<file path="config.mk">
export PLATFORM = ihp-sg13g2
export DESIGN_NAME = mem_loader
export DESIGN_NICKNAME = d
export VERILOG_FILES = /design/src/rtl/cod_mem_pkg.sv /design/src/rtl/byte_packer.sv /design/src/rtl/mem_loader.sv
export SDC_FILE = /design/constraint.sdc
export NUM_CORES = 1
export LEC_CHECK = 0
export ABC_AREA = 1
export BUFFER_PORTS_ARGS = -buffer_cell sg13g2_buf_2
export CAP_MARGIN = 20
export CORE_MARGIN = 25
export CORE_UTILIZATION = 50
export DETAILED_ROUTE_END_ITERATION = 8
export PLACE_DENSITY_LB_ADDON = 0.3
export SLEW_MARGIN = 10
export SYNTH_ARGS = -nofsm -noshare
export SYNTH_HDL_FRONTEND = slang
export SYNTH_HIERARCHICAL = 1
export SYNTH_SLANG_ARGS = --single-unit
export TNS_END_PERCENT = 1
</file>
<file path="constraint.sdc">
create_clock -name clk -period 1.8 [get_ports clk]
set_clock_uncertainty 0.2 [all_clocks]
set_input_delay 0.27 -clock clk [delete_from_list [all_inputs] [get_ports clk]]
set_output_delay 0.27 -clock clk [all_outputs]
set_load 0.05 [all_outputs]
</file>
<file path="src/rtl/cod_mem_pkg.sv">
// Shared constants and loader state encoding for the CPU memory loader.
package cod_mem_pkg;
    localparam int ADDR_W = 9;
    localparam int DATA_W = 32;
    localparam int DEPTH  = 2 ** ADDR_W;

    typedef enum logic [1:0] {
        ST_IDLE    = 2'd0,
        ST_COLLECT = 2'd1,
        ST_WRITE   = 2'd2,
        ST_DONE    = 2'd3
    } ld_state_e;
endpackage

</file>
<file path="src/rtl/byte_packer.sv">
// Packs a byte stream little-endian into 32-bit words; byte k lands in bits [8k+7:8k].
module byte_packer
    import cod_mem_pkg::*;
(
    input  logic              clk,
    input  logic              rst_n,
    input  logic              clear_i,
    input  logic              strobe_i,
    input  logic [7:0]        byte_i,
    output logic [DATA_W-1:0] word_o,
    output logic              word_full_o
);
    logic [1:0]        byte_idx_q;
    logic [DATA_W-1:0] word_q;

    always_ff @(posedge clk or negedge rst_n) begin
        if (!rst_n) begin
            byte_idx_q <= 2'd0;
            word_q     <= '0;
        end else if (clear_i) begin
            byte_idx_q <= 2'd0;
        end else if (strobe_i) begin
            word_q[{byte_idx_q, 3'b000} +: 8] <= byte_i;
            byte_idx_q                        <= byte_idx_q + 2'd1;
        end
    end

    // Combinational so the FSM can leave COLLECT on the same edge that stores lane 3.
    assign word_full_o = strobe_i && (byte_idx_q == 2'd3);
    assign word_o      = word_q;
endmodule

</file>
<file path="src/rtl/mem_loader.sv">
// Memory-port owner: CPU pass-through in IDLE, byte-stream block loader otherwise.
// Optional running checksum of written words under MEM_LOADER_CHECKSUM_EN.
module mem_loader
    import cod_mem_pkg::*;
(
    input  logic              clk,
    input  logic              rst_n,
    input  logic              start,
    input  logic [ADDR_W-1:0] base_addr,
    input  logic [ADDR_W:0]   word_count,
    input  logic [7:0]        in_byte,
    input  logic              in_valid,
    output logic              in_ready,
    input  logic [ADDR_W-1:0] cpu_addr,
    input  logic              cpu_we,
    input  logic [DATA_W-1:0] cpu_wdata,
    output logic [ADDR_W-1:0] mem_addr,
    output logic              mem_we,
    output logic [DATA_W-1:0] mem_wdata,
    output logic              busy,
    output logic              done,
    output logic [DATA_W-1:0] checksum
);
    ld_state_e         state_q, state_d;
    logic [ADDR_W-1:0] cur_addr_q, cur_addr_d;
    logic [ADDR_W:0]   remaining_q, remaining_d;
    logic              start_load;
    logic              strobe;
    logic              word_full;
    logic              pack_clear;
    logic [DATA_W-1:0] packed_word;

    assign start_load = (state_q == ST_IDLE) && start;
    assign in_ready   = (state_q == ST_COLLECT);
    assign strobe     = in_valid && (state_q == ST_COLLECT);
    assign pack_clear = start_load || (state_q == ST_WRITE);
    assign busy       = (state_q != ST_IDLE);

    byte_packer u_packer (
        .clk        (clk),
        .rst_n      (rst_n),
        .clear_i    (pack_clear),
        .strobe_i   (strobe),
        .byte_i     (in_byte),
        .word_o     (packed_word),
        .word_full_o(word_full)
    );

    always_ff @(posedge clk or negedge rst_n) begin
        if (!rst_n) begin
            state_q     <= ST_IDLE;
            cur_addr_q  <= '0;
            remaining_q <= '0;
        end else begin
            state_q     <= state_d;
            cur_addr_q  <= cur_addr_d;
            remaining_q <= remaining_d;
        end
    end

    always_comb begin
        state_d     = state_q;
        cur_addr_d  = cur_addr_q;
        remaining_d = remaining_q;
        done        = 1'b0;
        mem_addr    = cur_addr_q;
        mem_we      = 1'b0;
        mem_wdata   = packed_word;
        case (state_q)
            ST_IDLE: begin
                mem_addr  = cpu_addr;
                mem_we    = cpu_we;
                mem_wdata = cpu_wdata;
                if (start) begin
                    cur_addr_d  = base_addr;
                    remaining_d = word_count;
                    state_d     = (word_count != '0) ? ST_COLLECT : ST_DONE;
                end
            end
            ST_COLLECT: begin
                if (word_full) state_d = ST_WRITE;
            end
            ST_WRITE: begin
                // Address wraps naturally at DEPTH through the ADDR_W-bit register.
                mem_we      = 1'b1;
                cur_addr_d  = cur_addr_q + 1'b1;
                remaining_d = remaining_q - 1'b1;
                state_d     = (remaining_q == (ADDR_W + 1)'(1)) ? ST_DONE : ST_COLLECT;
            end
            ST_DONE: begin
                done    = 1'b1;
                state_d = ST_IDLE;
            end
            default: state_d = ST_IDLE;
        endcase
    end

`ifdef MEM_LOADER_CHECKSUM_EN
    logic [DATA_W-1:0] checksum_q;

    always_ff @(posedge clk or negedge rst_n) begin
        if (!rst_n) begin
            checksum_q <= '0;
        end else if (start_load) begin
            checksum_q <= '0;
        end else if (state_q == ST_WRITE) begin
            checksum_q <= checksum_q + packed_word;
        end
    end

    assign checksum = checksum_q;
`else
    assign checksum = '0;
`endif
endmodule
</file>
After elaboration in Yosys (flattened, before gate mapping)
Cells that the tools add are included.

storage, ports and cells
  output and inout bits = 77
  flip-flop bits (word level) = 55
  input bits = 73
  logic and storage cells = 47

cells by class
  $add $sub $neg = 4
  bitwise operators = 1
  equality and inequality tests = 7
  shift-type cells = 2
  reductions and logical operators = 12
  muxes and demuxes = 16

operators by type and width
  cell                                                    number
  bitwise mux 32 bit                                      1
  2-to-1 mux 32 bit                                       1
  variable shift 8 x 7 -> 32 bit (first input constant)   1
  indexed part select 8 x 7 -> 32 bit                     1
  case mux 10 bit (2 select lines)                        1
  2-to-1 mux 9 bit                                        2
  case mux 9 bit (2 select lines)                         1
  2-to-1 mux 2 bit                                        6
  equality test 10 x 1 -> 1 bit (second input constant)   1
  2-to-1 mux 10 bit                                       1
  nonzero test 10 bit                                     1
  subtractor 10 x 1 -> 10 bit (second input constant)     1
  adder 9 x 1 -> 9 bit (second input constant)            1
  case mux 2 bit (4 select lines)                         1
  negation 5 -> 7 bit                                     1
  equality test 2 bit (second input constant)             3
  AND reduction 2 bit                                     3
  nonzero test 2 bit                                      3
  logical AND 1 bit                                       3
  adder 2 x 1 -> 2 bit (second input constant)            1
  equality test 2 x 1 -> 1 bit (second input constant)    1
  logical NOT 2 bit                                       1
  inequality test 2 x 1 -> 1 bit (second input constant)  1
  inequality test 2 bit (second input constant)           1
  other kinds (4)                                         4

Logic depth before layout (Yosys ltp)
Gate-level depths: netlist of run 1.

  depth after elaboration = 5
  mapped depth = 10
  gate-level depth less buffers = 10

Modules after synthesis
The synthesis of run 1 kept the hierarchy.

by module, submodules not included
  module       sequential area each (sq um)  cells each  area each (sq um)  instances
  mem_loader   1,028.8                       252         3,271.1            1
  byte_packer  1,665.6                       155         2,656.3            1

Worst setup path before layout of run 1
No wires, ideal clock.

  kind = register -> register
  start point = reg state_q[0]
  end point = reg u_packer.word_q[0], in the netlist u_packer/word_o[0]
  stages on the path, launching flop included = 11
  setup time = 0.119 ns
  path buffers = 2
  period minus slack after synthesis = 1.618 ns
  slack = 0.182 ns
  required time = 1.481 ns
  arrival time = 1.299 ns
  cell sequence = dfrbpq_1 inv_1 nor2_1 inv_1 nor2b_1 inv_2 nor2_1 buf_4 buf_8 nand3_1 nand2_1

between the ends
  elaborated cells on any way between the ends = 8
  those cells by class = 2 x eq/ne; 1 x bitwise; 5 x reduce/logical

RTL lines
  what                                  RTL line           text
  start: declaration                    mem_loader.sv:24   ld_state_e state_q, state_d;
  start signal: assignment              mem_loader.sv:55   state_q <= state_d;
  equality test 2 x 1 -> 1 bit          -
  named net in_ready                    mem_loader.sv:13   output logic in_ready,
  logical AND 1 bit                     mem_loader.sv:35   assign strobe = in_valid && (state_q == ST_COLLECT);
  named net strobe                      mem_loader.sv:28   logic strobe;
  AND reduction 2 bit (no source line)  -
  end signal: indexed assignment        byte_packer.sv:23  word_q[{byte_idx_q, 3'b000} +: 8] <= byte_i;
  end: declaration                      byte_packer.sv:14  logic [DATA_W-1:0] word_q;

The timed path passes the listed nets, and every way through them passes these cells.
A chain may end at the register's enable or synchronous reset.

Worst setup path after layout of run 1
  start point = reg state_q[1]
  end point = out mem_wdata[4]

between the ends
  word-level cells in the longest chain between the ends = 2

ends and longest elaborated chain
  what               RTL line          text
  logical NOT 2 bit  mem_loader.sv:69  case (state_q)
  2-to-1 mux 32 bit  mem_loader.sv:69
  end: declaration   mem_loader.sv:19  output logic [DATA_W-1:0] mem_wdata,

Every way passes these cells.

==> results.sh, run 1 <==
export IMPL_min_path_cells=3
export IMPL_cts_made_buffers=9
export IMPL_synth_distinct_cells=27
export IMPL_p_comb_frac=0.506
export IMPL_reg2regPathDepth=11
export IMPL_cellPowerDensity_mw_per_mm2=874
export IMPL_syn2layout_area_growth_pct=22.2
export IMPL_critPathLaunch="state_q[1]"
export IMPL_wl_per_cell_um=26.8
export IMPL_dpl_instance_area_mm2=0.00709
export IMPL_multi_input_area_mm2=0.00266
export IMPL_cp_required_ps=1330
export IMPL_fmax_mhz=589
export IMPL_drv_cap=0
export IMPL_drv_slew=0
export IMPL_route_vias_total=3086
export IMPL_synth_top_area_frac=0.455
export IMPL_path_clk_slew_ps=50
export IMPL_crit_end="mem_wdata[4]"
export IMPL_hpwl_um=12600
export IMPL_r2r_start="state_q[0]"
export IMPL_grt_usage=0.0785
export IMPL_antenna_cells=0
export IMPL_syn_area_mm2=0.00593
export IMPL_endpoint_kind="output port"
export IMPL_layout_drive_gt1_share=0.278
export IMPL_fin_crit_sh=0.943
export IMPL_portBuffers=117
export IMPL_fanout_violations=0
export IMPL_drc_errors=0
export IMPL_wl_metal3_um=6790
export IMPL_synth_seq_cells=55
export IMPL_vias_per_cell=5.54
export IMPL_antenna_left=0
export IMPL_yosysTopAreaCell="dfrbpq_1"
export IMPL_worst_pin_slew_ps=292
export IMPL_grt_overflow=0
export IMPL_setup_tns_ps=0
export IMPL_drt_iter0_markers=249
export IMPL_htreeDepth=3
export IMPL_grt_pass1_vias=3219
export IMPL_clkPwrFrac=0.069
export IMPL_synth_common_cells="nand2_1 (111), dfrbpq_1 (55), buf_1 (35), mux2_1 (34), nand3_1 (31)"
export IMPL_r2r_end="u_packer/word_o[19]"
export IMPL_die_w_um=159
export IMPL_p_leak_uw=0.287
export IMPL_num_fill_cells=660
export IMPL_wl_metal4_um=377
export IMPL_design_area_mm2=0.00724
export IMPL_ctsHoldBuffers=0
export IMPL_synthFlopType="dfrbpq_1"
export IMPL_slew_headroom=0.884
export IMPL_crit_arrival_ps=1230
export IMPL_place_inst=546
export IMPL_cts_tree="done"
export IMPL_max_vdd_ir_drop_uv=9410
export IMPL_tap_cells=0
export IMPL_synth_warnings=4
export IMPL_syn_inst=407
export IMPL_postSynthAreaPerCell_um2=14.6
export IMPL_core_area_mm2=0.0114
export IMPL_layout_min_cycle_time_ps=1700
export IMPL_synthTopCellsByArea="dfrbpq_1 (45%), nand2_1 (14%), mux2_1 (10%), nand3_1 (4.7%), buf_1 (4.3%)"
export IMPL_cts_sink_count=55
export IMPL_cts_root_buf="buf_4"
export IMPL_synth_most_common_cell="nand2_1"
export IMPL_nNetsFinal=631
export IMPL_rsz0062_at_grt="no"
export IMPL_die_h_um=159
export IMPL_routabilityCongestion=0.545
export IMPL_antenna_found_initial=0
export IMPL_die_area_mm2=0.0252
export IMPL_ios=150
export IMPL_wl_metal2_um=7720
export IMPL_final_cells=557
export IMPL_clockBufferDepth=2
export IMPL_switchingPower_uw=2610
export IMPL_setup_viol=0
export IMPL_clk_latency_ps=240
export IMPL_hold_path_class="primary input to flip-flop"
export IMPL_worstPathMaxFanout=8
export IMPL_intPower_uw=3720
export IMPL_grt_max_degree=9
export IMPL_grt_pass1_wl_um=22500
export IMPL_drt_pass1_iterations=4
export IMPL_wirelength_um=14900
export IMPL_rrSetupSlack_ps=190
export IMPL_hold_viol_final=0
export IMPL_p_seq_frac=0.425
export IMPL_initial_utilization=0.519
export IMPL_seqCellArea_mm2=0.00269
export IMPL_start_kind="flip-flop"
export IMPL_sw_frac_of_total=0.413
export IMPL_synth_seq_area_share=0.455
export IMPL_status="complete, no violations"
export IMPL_rows=28
export IMPL_crit_type="flip-flop to output port"
layout make-up:
cell class                 count  share of cell area
tie                           32              0.0321
inverter                      31              0.0245
clock inverter                 1            0.000752
sequential                    55               0.372
clock buffer                   9              0.0180
multi-input combinational    276               0.367
timing repair buffer         153               0.186
placed cells by master (no fill, tap or decap):
cell type,count
inv_2,5
inv_1,27
nor2_2,8
nor2_1,20
dfrbpq_1,55
a221oi_1,1
buf_2,126
nor2b_2,1
a21oi_1,12
buf_4,10
xor2_1,1
nand2_2,4
buf_1,26
o21ai_1,26
a22oi_1,7
tielo,32
nor3_2,1
nor3_1,5
nor4_1,3
nand2_1,111
nand3_1,31
nand3b_1,1
nand4_1,1
mux2_1,34
a21o_1,4
nand2b_1,5
cells by family (layout without fill, tap and decap cells):
group,count (synthesis),in the layout,share of synthesized area
xor+xnor,1,1,0.00245
other cells,1,32,0.00122
mux,34,34,0.104
compound gates,50,50,0.0820
flops,55,55,0.455
buf+inv,75,194,0.0967
simple gates,191,191,0.259
worst min path at each step:
stage                             start                  end  slack [ps]
floorplan           u_packer/word_o[24]  u_packer/word_o[24]          70
global placement    u_packer/word_o[26]  u_packer/word_o[26]          80
detailed placement  u_packer/word_o[26]  u_packer/word_o[26]          80
CTS                        base_addr[2]        cur_addr_q[2]          10
global route               base_addr[2]        cur_addr_q[2]           8
finish                     base_addr[2]        cur_addr_q[2]          20
stage by stage:
stage               total power, uW  hold WS, ps   util  setup slack (ps)
floorplan                      5020         65.1      -               182
global placement               5820         78.1  0.620               272
detailed placement             5900         79.7  0.620               164
CTS                            6340         11.2  0.632              4.70
global route                   6680         8.38  0.634             0.493
finish                         6330         18.2  0.634               103
routing by layer:
metal,share of wire,track usage
Metal2,0.52,0.195
Metal3,0.46,0.125
Metal4,0.025,0.00211
Metal5,0.00094,0
flip-flops by register name, indices dropped and copies added, names as in the netlist:
register / flops
state_q: 2
u_packer/word_o: 32
u_packer/byte_idx_q: 2
remaining_q: 10
cur_addr_q: 9
power groups by stage:
stage | clock network (uW) | logic, uW | registers (uW)
6_report | 435 | 3200 | 2690
5_1_grt | 491 | 3450 | 2740
4_1_cts | 445 | 3210 | 2690
3_5_place_dp | 0 | 3190 | 2720
3_3_place_gp | 0 | 3120 | 2700
2_1_floorplan | 0 | 2400 | 2620
worst max-delay path, cell delays in order (launching register included):
cell and delay [ps]:
dfrbpq_1 240, nor2_2 140, buf_2 140, buf_2 150
mux2_1 180, buf_2 140
repair_timing:
action                     CTS  global route
hold endpoints to repair     0             0
gates resized for setup      1             3
setup buffers                0             1
pin swaps                    0             1
setup endpoints to repair    6            36
No activity file was read; power rests on OpenSTA's default activity.
==> inputs of run 2 (changes only) <==
--- a/config.mk
+++ b/config.mk
@@ -9,7 +9,7 @@
 export BUFFER_PORTS_ARGS = -buffer_cell sg13g2_buf_2
 export CAP_MARGIN = 20
 export CORE_MARGIN = 25
-export CORE_UTILIZATION = 50
+export CORE_UTILIZATION = 45
 export DETAILED_ROUTE_END_ITERATION = 8
 export PLACE_DENSITY_LB_ADDON = 0.3
 export SLEW_MARGIN = 10
==> constraint.sdc (replaced) <==
create_clock -name clk -period 1.5 [get_ports clk]
set_clock_uncertainty 0.2 [all_clocks]
set_input_delay 0.225 -clock clk [delete_from_list [all_inputs] [get_ports clk]]
set_output_delay 0.225 -clock clk [all_outputs]
set_load 0.05 [all_outputs]
==> run 2 against run 1 <==
Compared with the run above: the run now ends with negative setup slack unresolved; die area rose by 7.6%; clock power rose by 22%; non-clock buffer count rose by 26; combinational power rose by 44%; register-to-register slack got worse by 110 ps; first-iteration DRC count fell by 24%; largest cell class unchanged.
==> results.sh, run 2 (synthesis results as in run 1) <==
export IMPL_fmax_mhz=666
export IMPL_cp_required_ps=1070
export IMPL_worst_pin_slew_ps=279
export IMPL_initial_utilization=0.473
export IMPL_setup_ws_ps=-1.68
export IMPL_grt_usage=0.0735
export IMPL_cts_sink_count=55
export IMPL_slew_headroom=0.889
export IMPL_grt_pass1_vias=3327
export IMPL_status="finished with violations"
export IMPL_path_common_cell="buf_8"
export IMPL_num_fill_cells=636
export IMPL_p_leak_uw=0.340
export IMPL_path_clk_slew_ps=50
export IMPL_drt_pass1_iterations=4
export IMPL_violations="negative setup slack"
export IMPL_final_common_cell="nand2_1"
export IMPL_crit_family="buffers and inverters"
export IMPL_min_path_cells=4
export IMPL_hold_viol_final=0
export IMPL_die_w_um=165
export IMPL_drv_slew=0
export IMPL_cts_tree="done"
export IMPL_crit_arrival_ps=1080
export IMPL_ios=150
export IMPL_vias_per_cell=5.32
export IMPL_clockBufferDepth=2
export IMPL_core_area_mm2=0.0125
export IMPL_drc_errors=0
export IMPL_syn2layout_area_growth_pct=35.8
export IMPL_endpoint_kind="output port"
export IMPL_grt_overflow=0
export IMPL_cts_made_buffers=9
export IMPL_rsz0062_at_grt="yes"
export IMPL_antenna_cells=0
export IMPL_grt_max_degree=9
export IMPL_layout_common_cells="nand2_1 (109), buf_2 (93), dfrbpq_1 (54), buf_4 (36), mux2_1 (34)"
export IMPL_die_h_um=165
export IMPL_clk_latency_ps=230
export IMPL_antenna_found_initial=0
export IMPL_largest_reg_flops=32
export IMPL_cp_depth=6
export IMPL_die_area_mm2=0.0271
export IMPL_layout_min_cycle_time_ps=1500
export IMPL_hpwl_um=12300
export IMPL_layout_drive_gt1_share=0.295
export IMPL_wirelength_um=15300
export IMPL_antenna_left=0
export IMPL_nNetsFinal=657
export IMPL_drt_iter0_markers=190
export IMPL_route_vias_total=3102
export IMPL_utilization=0.643
export IMPL_cpPeakStageDelay_ps=180
export IMPL_worstPathMaxFanout=8
export IMPL_multi_input_area_mm2=0.00267
export IMPL_cts_root_buf="buf_4"
export IMPL_fanout_violations=0
export IMPL_max_vdd_ir_drop_uv=12400
export IMPL_htreeDepth=3
export IMPL_rows=29
export IMPL_hold_path_class="primary input to flip-flop"
export IMPL_critPathSlowestCell="dfrbpq_1"
export IMPL_portBuffers=117
export IMPL_wl_per_cell_um=26.2
export IMPL_tap_cells=0
export IMPL_fin_crit_sh=1.00
export IMPL_setup_viol=1
export IMPL_drv_cap=0
export IMPL_worst_path_buf_inv=4
export IMPL_worstPathCellList="buf_2 -> nor2_2 -> buf_8 -> buf_4 -> mux2_1 -> buf_8"
export IMPL_start_kind="flip-flop"
export IMPL_reg2regPathDepth=12
export IMPL_routabilityCongestion=0.545
export IMPL_crit_type="flip-flop to output port"
export IMPL_grt_pass1_wl_um=22200
export IMPL_seqCellArea_mm2=0.00270
export IMPL_whs_ps=15.1
export IMPL_cellPowerDensity_mw_per_mm2=1040
## run 2: changes by cell type in the layout (fill, tap and decap cells not counted), moves of 2 or more
| cell | previous run | this run |
|---|---|---|
| nor2_2 | 8 | 11 |
| buf_2 | 126 | 93 |
| nand2_2 | 4 | 6 |
| buf_1 | 26 | 24 |
| nand2_1 | 111 | 109 |
| buf_8 | 0 | 17 |
| buf_4 | 10 | 36 |
| nor2_1 | 20 | 17 |
| dlygate4sd3_1 | 0 | 17 |
## run 2: metrics by stage
step	setup slack (ps)	cell area (um2)	cells	total power (uW)	TNS, ps
final	-1.68	8050	583	8350	-1.68
after global placement	99.3	7220	554	7130	0
after CTS	-38.8	7890	582	8140	-594
after floorplan	68.0	6160	438	6030	0
after detailed placement	40.7	7220	554	7210	0
after global routing	-107	8050	583	8800	-3070
## run 2: worst register-to-register path, delay by kind of cell (launching register included)
family / cells / stage delay, ps
buffers and inverters: 7 / 540
DFF: 1 / 190
and+or+nand+nor: 5 / 370
## run 2: per-layer routing
| metal | GRT usage | up-vias | wire, um |
|---|---|---|---|
| Metal5 | 0 | - | 0 |
| Metal4 | 0.00337 | 0 | 363 |
| Metal3 | 0.121 | 42 | 7030 |
| Metal2 | 0.176 | 1398 | 7880 |
| Metal1 | - | 1662 | - |
## run 2: path summary, 6_finish.rpt
kind | from | to | slack [ps]
setup / recovery | state_q[0] | mem_wdata[7] | -2
hold / removal | word_count[2] | state_q[1] | 20
setup reg to reg | state_q[0] | u_packer/word_o[13] | 80
hold reg to reg | u_packer/word_o[17] | u_packer/word_o[17] | 90
max in group asynchronous | rst_n | u_packer/word_o[9] | 660
min in group asynchronous | rst_n | remaining_q[3] | 40
## run 2: final cells by class
type,instances,area share
clock inverter,1,0.000676
clock buffer,9,0.0162
multi-input combinational,276,0.332
tie,32,0.0288
inverter,31,0.0221
timing repair buffer,179,0.265
sequential,55,0.335
## run 2: repair_timing
action,4_1_cts,5_1_grt
gates resized for setup,46,23
setup buffers,2,0
pin swaps,1,1
hold buffers,16,1
hold endpoints to repair,28,1
setup endpoints to repair,42,77
## run 2: report_power, final
group	switching, uW	internal (uW)
logic	2650	1960
registers	290	2920
clock network	308	224
total	3250	5100
==> inputs of run 3 (changes only) <==
--- a/config.mk
+++ b/config.mk
@@ -15,6 +15,5 @@
 export SLEW_MARGIN = 10
 export SYNTH_ARGS = -nofsm -noshare
 export SYNTH_HDL_FRONTEND = slang
-export SYNTH_HIERARCHICAL = 1
 export SYNTH_SLANG_ARGS = --single-unit
 export TNS_END_PERCENT = 1
==> run 3 against run 2 <==
Compared with the run above: the flow now finishes without violations; clock power barely moved; die area shrank 3.3%; design area fell by 5.6%; worst setup slack gained 55 ps; register-to-register slack gained 40 ps; largest cell class unchanged; utilization down 2.0 points; count of clock-buffer cells in the layout is the same; worst hold slack worse by 0.52 ps; area after synthesis fell by 4.7%; critical endpoint is now mem_wdata[3].
==> results.sh, run 3 <==
export IMPL_place_inst=514
export IMPL_antenna_found_initial=0
export IMPL_synthFlopType="dfrbpq_1"
export IMPL_drv_slew=0
export IMPL_syn2layout_area_growth_pct=34.6
export IMPL_endpoint_kind="output port"
export IMPL_route_vias_total=2975
export IMPL_cts_root_buf="buf_4"
export IMPL_hpwl_um=11900
export IMPL_synth_most_common_cell="dfrbpq_1"
export IMPL_grt_pass1_vias=2965
export IMPL_nNetsFinal=606
export IMPL_drc_errors=0
export IMPL_grt_usage=0.0734
export IMPL_utilization=0.623
export IMPL_fin_crit_sh=0.965
export IMPL_clk_latency_ps=230
export IMPL_synth_seq_cells=55
export IMPL_reg2regPathDepth=9
export IMPL_p_leak_uw=0.346
export IMPL_rows=29
export IMPL_layout_min_cycle_time_ps=1450
export IMPL_syn_inst=372
export IMPL_path_clk_slew_ps=50
export IMPL_synth_distinct_cells=29
export IMPL_htreeDepth=3
export IMPL_rrSetupSlack_ps=120
export IMPL_layout_common_cells="buf_2 (95), dfrbpq_1 (53), nand2_1 (44), nor2_1 (40), mux2_1 (34)"
export IMPL_cts_made_buffers=9
export IMPL_num_fill_cells=620
export IMPL_r2r_start="state_q[1]"
export IMPL_die_w_um=162
export IMPL_drt_pass1_iterations=4
export IMPL_slew_headroom=0.900
export IMPL_initial_utilization=0.463
export IMPL_max_vdd_ir_drop_uv=7930
export IMPL_hold_path_class="primary input to flip-flop"
export IMPL_wl_per_cell_um=27.6
export IMPL_status="complete, no violations"
export IMPL_cp_required_ps=1070
export IMPL_synth_seq_area_share=0.477
export IMPL_start_kind="flip-flop"
export IMPL_ios=150
export IMPL_synth_common_cells="dfrbpq_1 (55), nand2_1 (45), nor2_1 (42), buf_1 (37), mux2_1 (34)"
export IMPL_min_path_cells=3
export IMPL_core_area_mm2=0.0122
export IMPL_holdCritStartpoint="word_count[2]"
export IMPL_drt_iter0_markers=209
export IMPL_fanout_violations=0
export IMPL_r2r_end="u_packer.word_o[21]"
export IMPL_fmax_mhz=691
export IMPL_crit_arrival_ps=1020
export IMPL_wirelength_um=14700
export IMPL_grt_pass1_wl_um=21300
export IMPL_cts_sink_count=55
export IMPL_crit_type="flip-flop to output port"
export IMPL_antenna_left=0
export IMPL_antenna_cells=0
export IMPL_postSynthAreaPerCell_um2=15.2
export IMPL_rsz0062_at_grt="yes"
export IMPL_final_common_cell="buf_2"
export IMPL_die_area_mm2=0.0263
export IMPL_vias_per_cell=5.59
export IMPL_tap_cells=0
export IMPL_setup_viol=0
export IMPL_die_h_um=162
export IMPL_hold_end="remaining_q[2]"
export IMPL_final_cells=532
export IMPL_worstPathMaxFanout=8
export IMPL_grt_overflow=0
export IMPL_synth_top_area_frac=0.477
export IMPL_hold_viol_final=0
export IMPL_clockBufferDepth=2
export IMPL_portBuffers=117
export IMPL_grt_max_degree=9
export IMPL_yosysTopAreaCell="dfrbpq_1"
export IMPL_layout_drive_gt1_share=0.318
export IMPL_routabilityCongestion=0.573
export IMPL_largest_reg_flops=32
export IMPL_syn_area_mm2=0.00565
export IMPL_synthTopCellsByArea="dfrbpq_1 (48%), mux2_1 (11%), nand2_1 (5.8%), nor2_1 (5.4%), o21ai_1 (5.3%)"
export IMPL_drv_cap=0
export IMPL_cellPowerDensity_mw_per_mm2=1050
export IMPL_worst_pin_slew_ps=250
export IMPL_synth_warnings=1
export IMPL_cts_tree="done"
[run 3: cell types whose count changed in the layout (fill, tap and decap cells not counted), sizes merged, moves of 7 or more]
cell         change
nor2            +20
o21ai            +7
nand3           -20
nand2           -67
a21oi           +20
dlygate4sd3     -10
[run 3: worst max path at each step]
| stage | to | slack [ps] | startpoint |
|---|---|---|---|
| final | mem_wdata[3] | 50 | state_q[0] |
| after global routing | mem_wdata[3] | -30 | state_q[0] |
| after global placement | mem_wdata[22] | 100 | state_q[1] |
| after floorplan | mem_addr[6] | 60 | state_q[1] |
| after CTS | mem_wdata[23] | 10 | state_q[0] |
| after detailed placement | mem_wdata[23] | 30 | state_q[1] |
[run 3: cell families after synthesis]
| logic type | count (synthesis) | share of synthesized area |
|---|---|---|
| flip-flops | 55 | 0.477 |
| other | 1 | 0.00128 |
| AND/OR/NAND/NOR | 127 | 0.183 |
| AO/OA/AOI/OAI | 75 | 0.124 |
| multiplexers | 34 | 0.109 |
| buffers and inverters | 76 | 0.0951 |
| XOR/XNOR | 4 | 0.0103 |
[run 3: worst max-delay path: stages, from the launching register on]
cell	delay [ps]
dfrbpq_2	210
inv_4	50
nand2_2	50
buf_8	90
buf_2	110
mux2_1	190
buf_8	100
[run 3: cell type report]
cell class | instances | area [um2] | share of cell area
Tie cell | 32 | 232 | 0.0305
Inverter | 31 | 178 | 0.0234
Sequential cell | 55 | 2700 | 0.355
Timing Repair Buffer | 164 | 1900 | 0.250
Clock buffer | 9 | 131 | 0.0172
Clock inverter | 1 | 5.44 | 0.000716
Multi-Input combinational cell | 240 | 2460 | 0.324
[run 3: metal layers]
layer	wire, um	vias to the layer above	GRT usage
Metal1	-	1543	-
Metal2	8120	1363	0.195
Metal3	6110	69	0.108
Metal4	423	0	0.00104
Metal5	0	-	0
[run 3: power breakdown]
part           internal, uW  switching, uW  total [uW]
registers              2900            289        3190
logic                  1800           2450        4250
clock network           224            306         530
total                  4920           3040        7970
[run 3: through the flow]
step | total power, uW | TNS (ps) | hold slack (ps) | instance area (um2) | worst slack, ps
finish | 7970 | 0 | 14.6 | 7600 | 53.0
detailed placement | 6820 | 0 | 78.1 | 6930 | 34.0
global placement | 6740 | 0 | 76.5 | 6920 | 102
CTS | 7590 | 0 | 3.12 | 7300 | 13.9
global route | 8370 | -311 | 4.87 | 7600 | -28.7
floorplan | 5780 | 0 | 66.0 | 5910 | 58.2
[run 3: repair_timing]
action,in CTS,in global routing
hold buffers,4,3
setup buffers,1,0
endpoints found under the hold margin,4,3
gates resized for setup,36,38
endpoints found under the setup margin,41,41
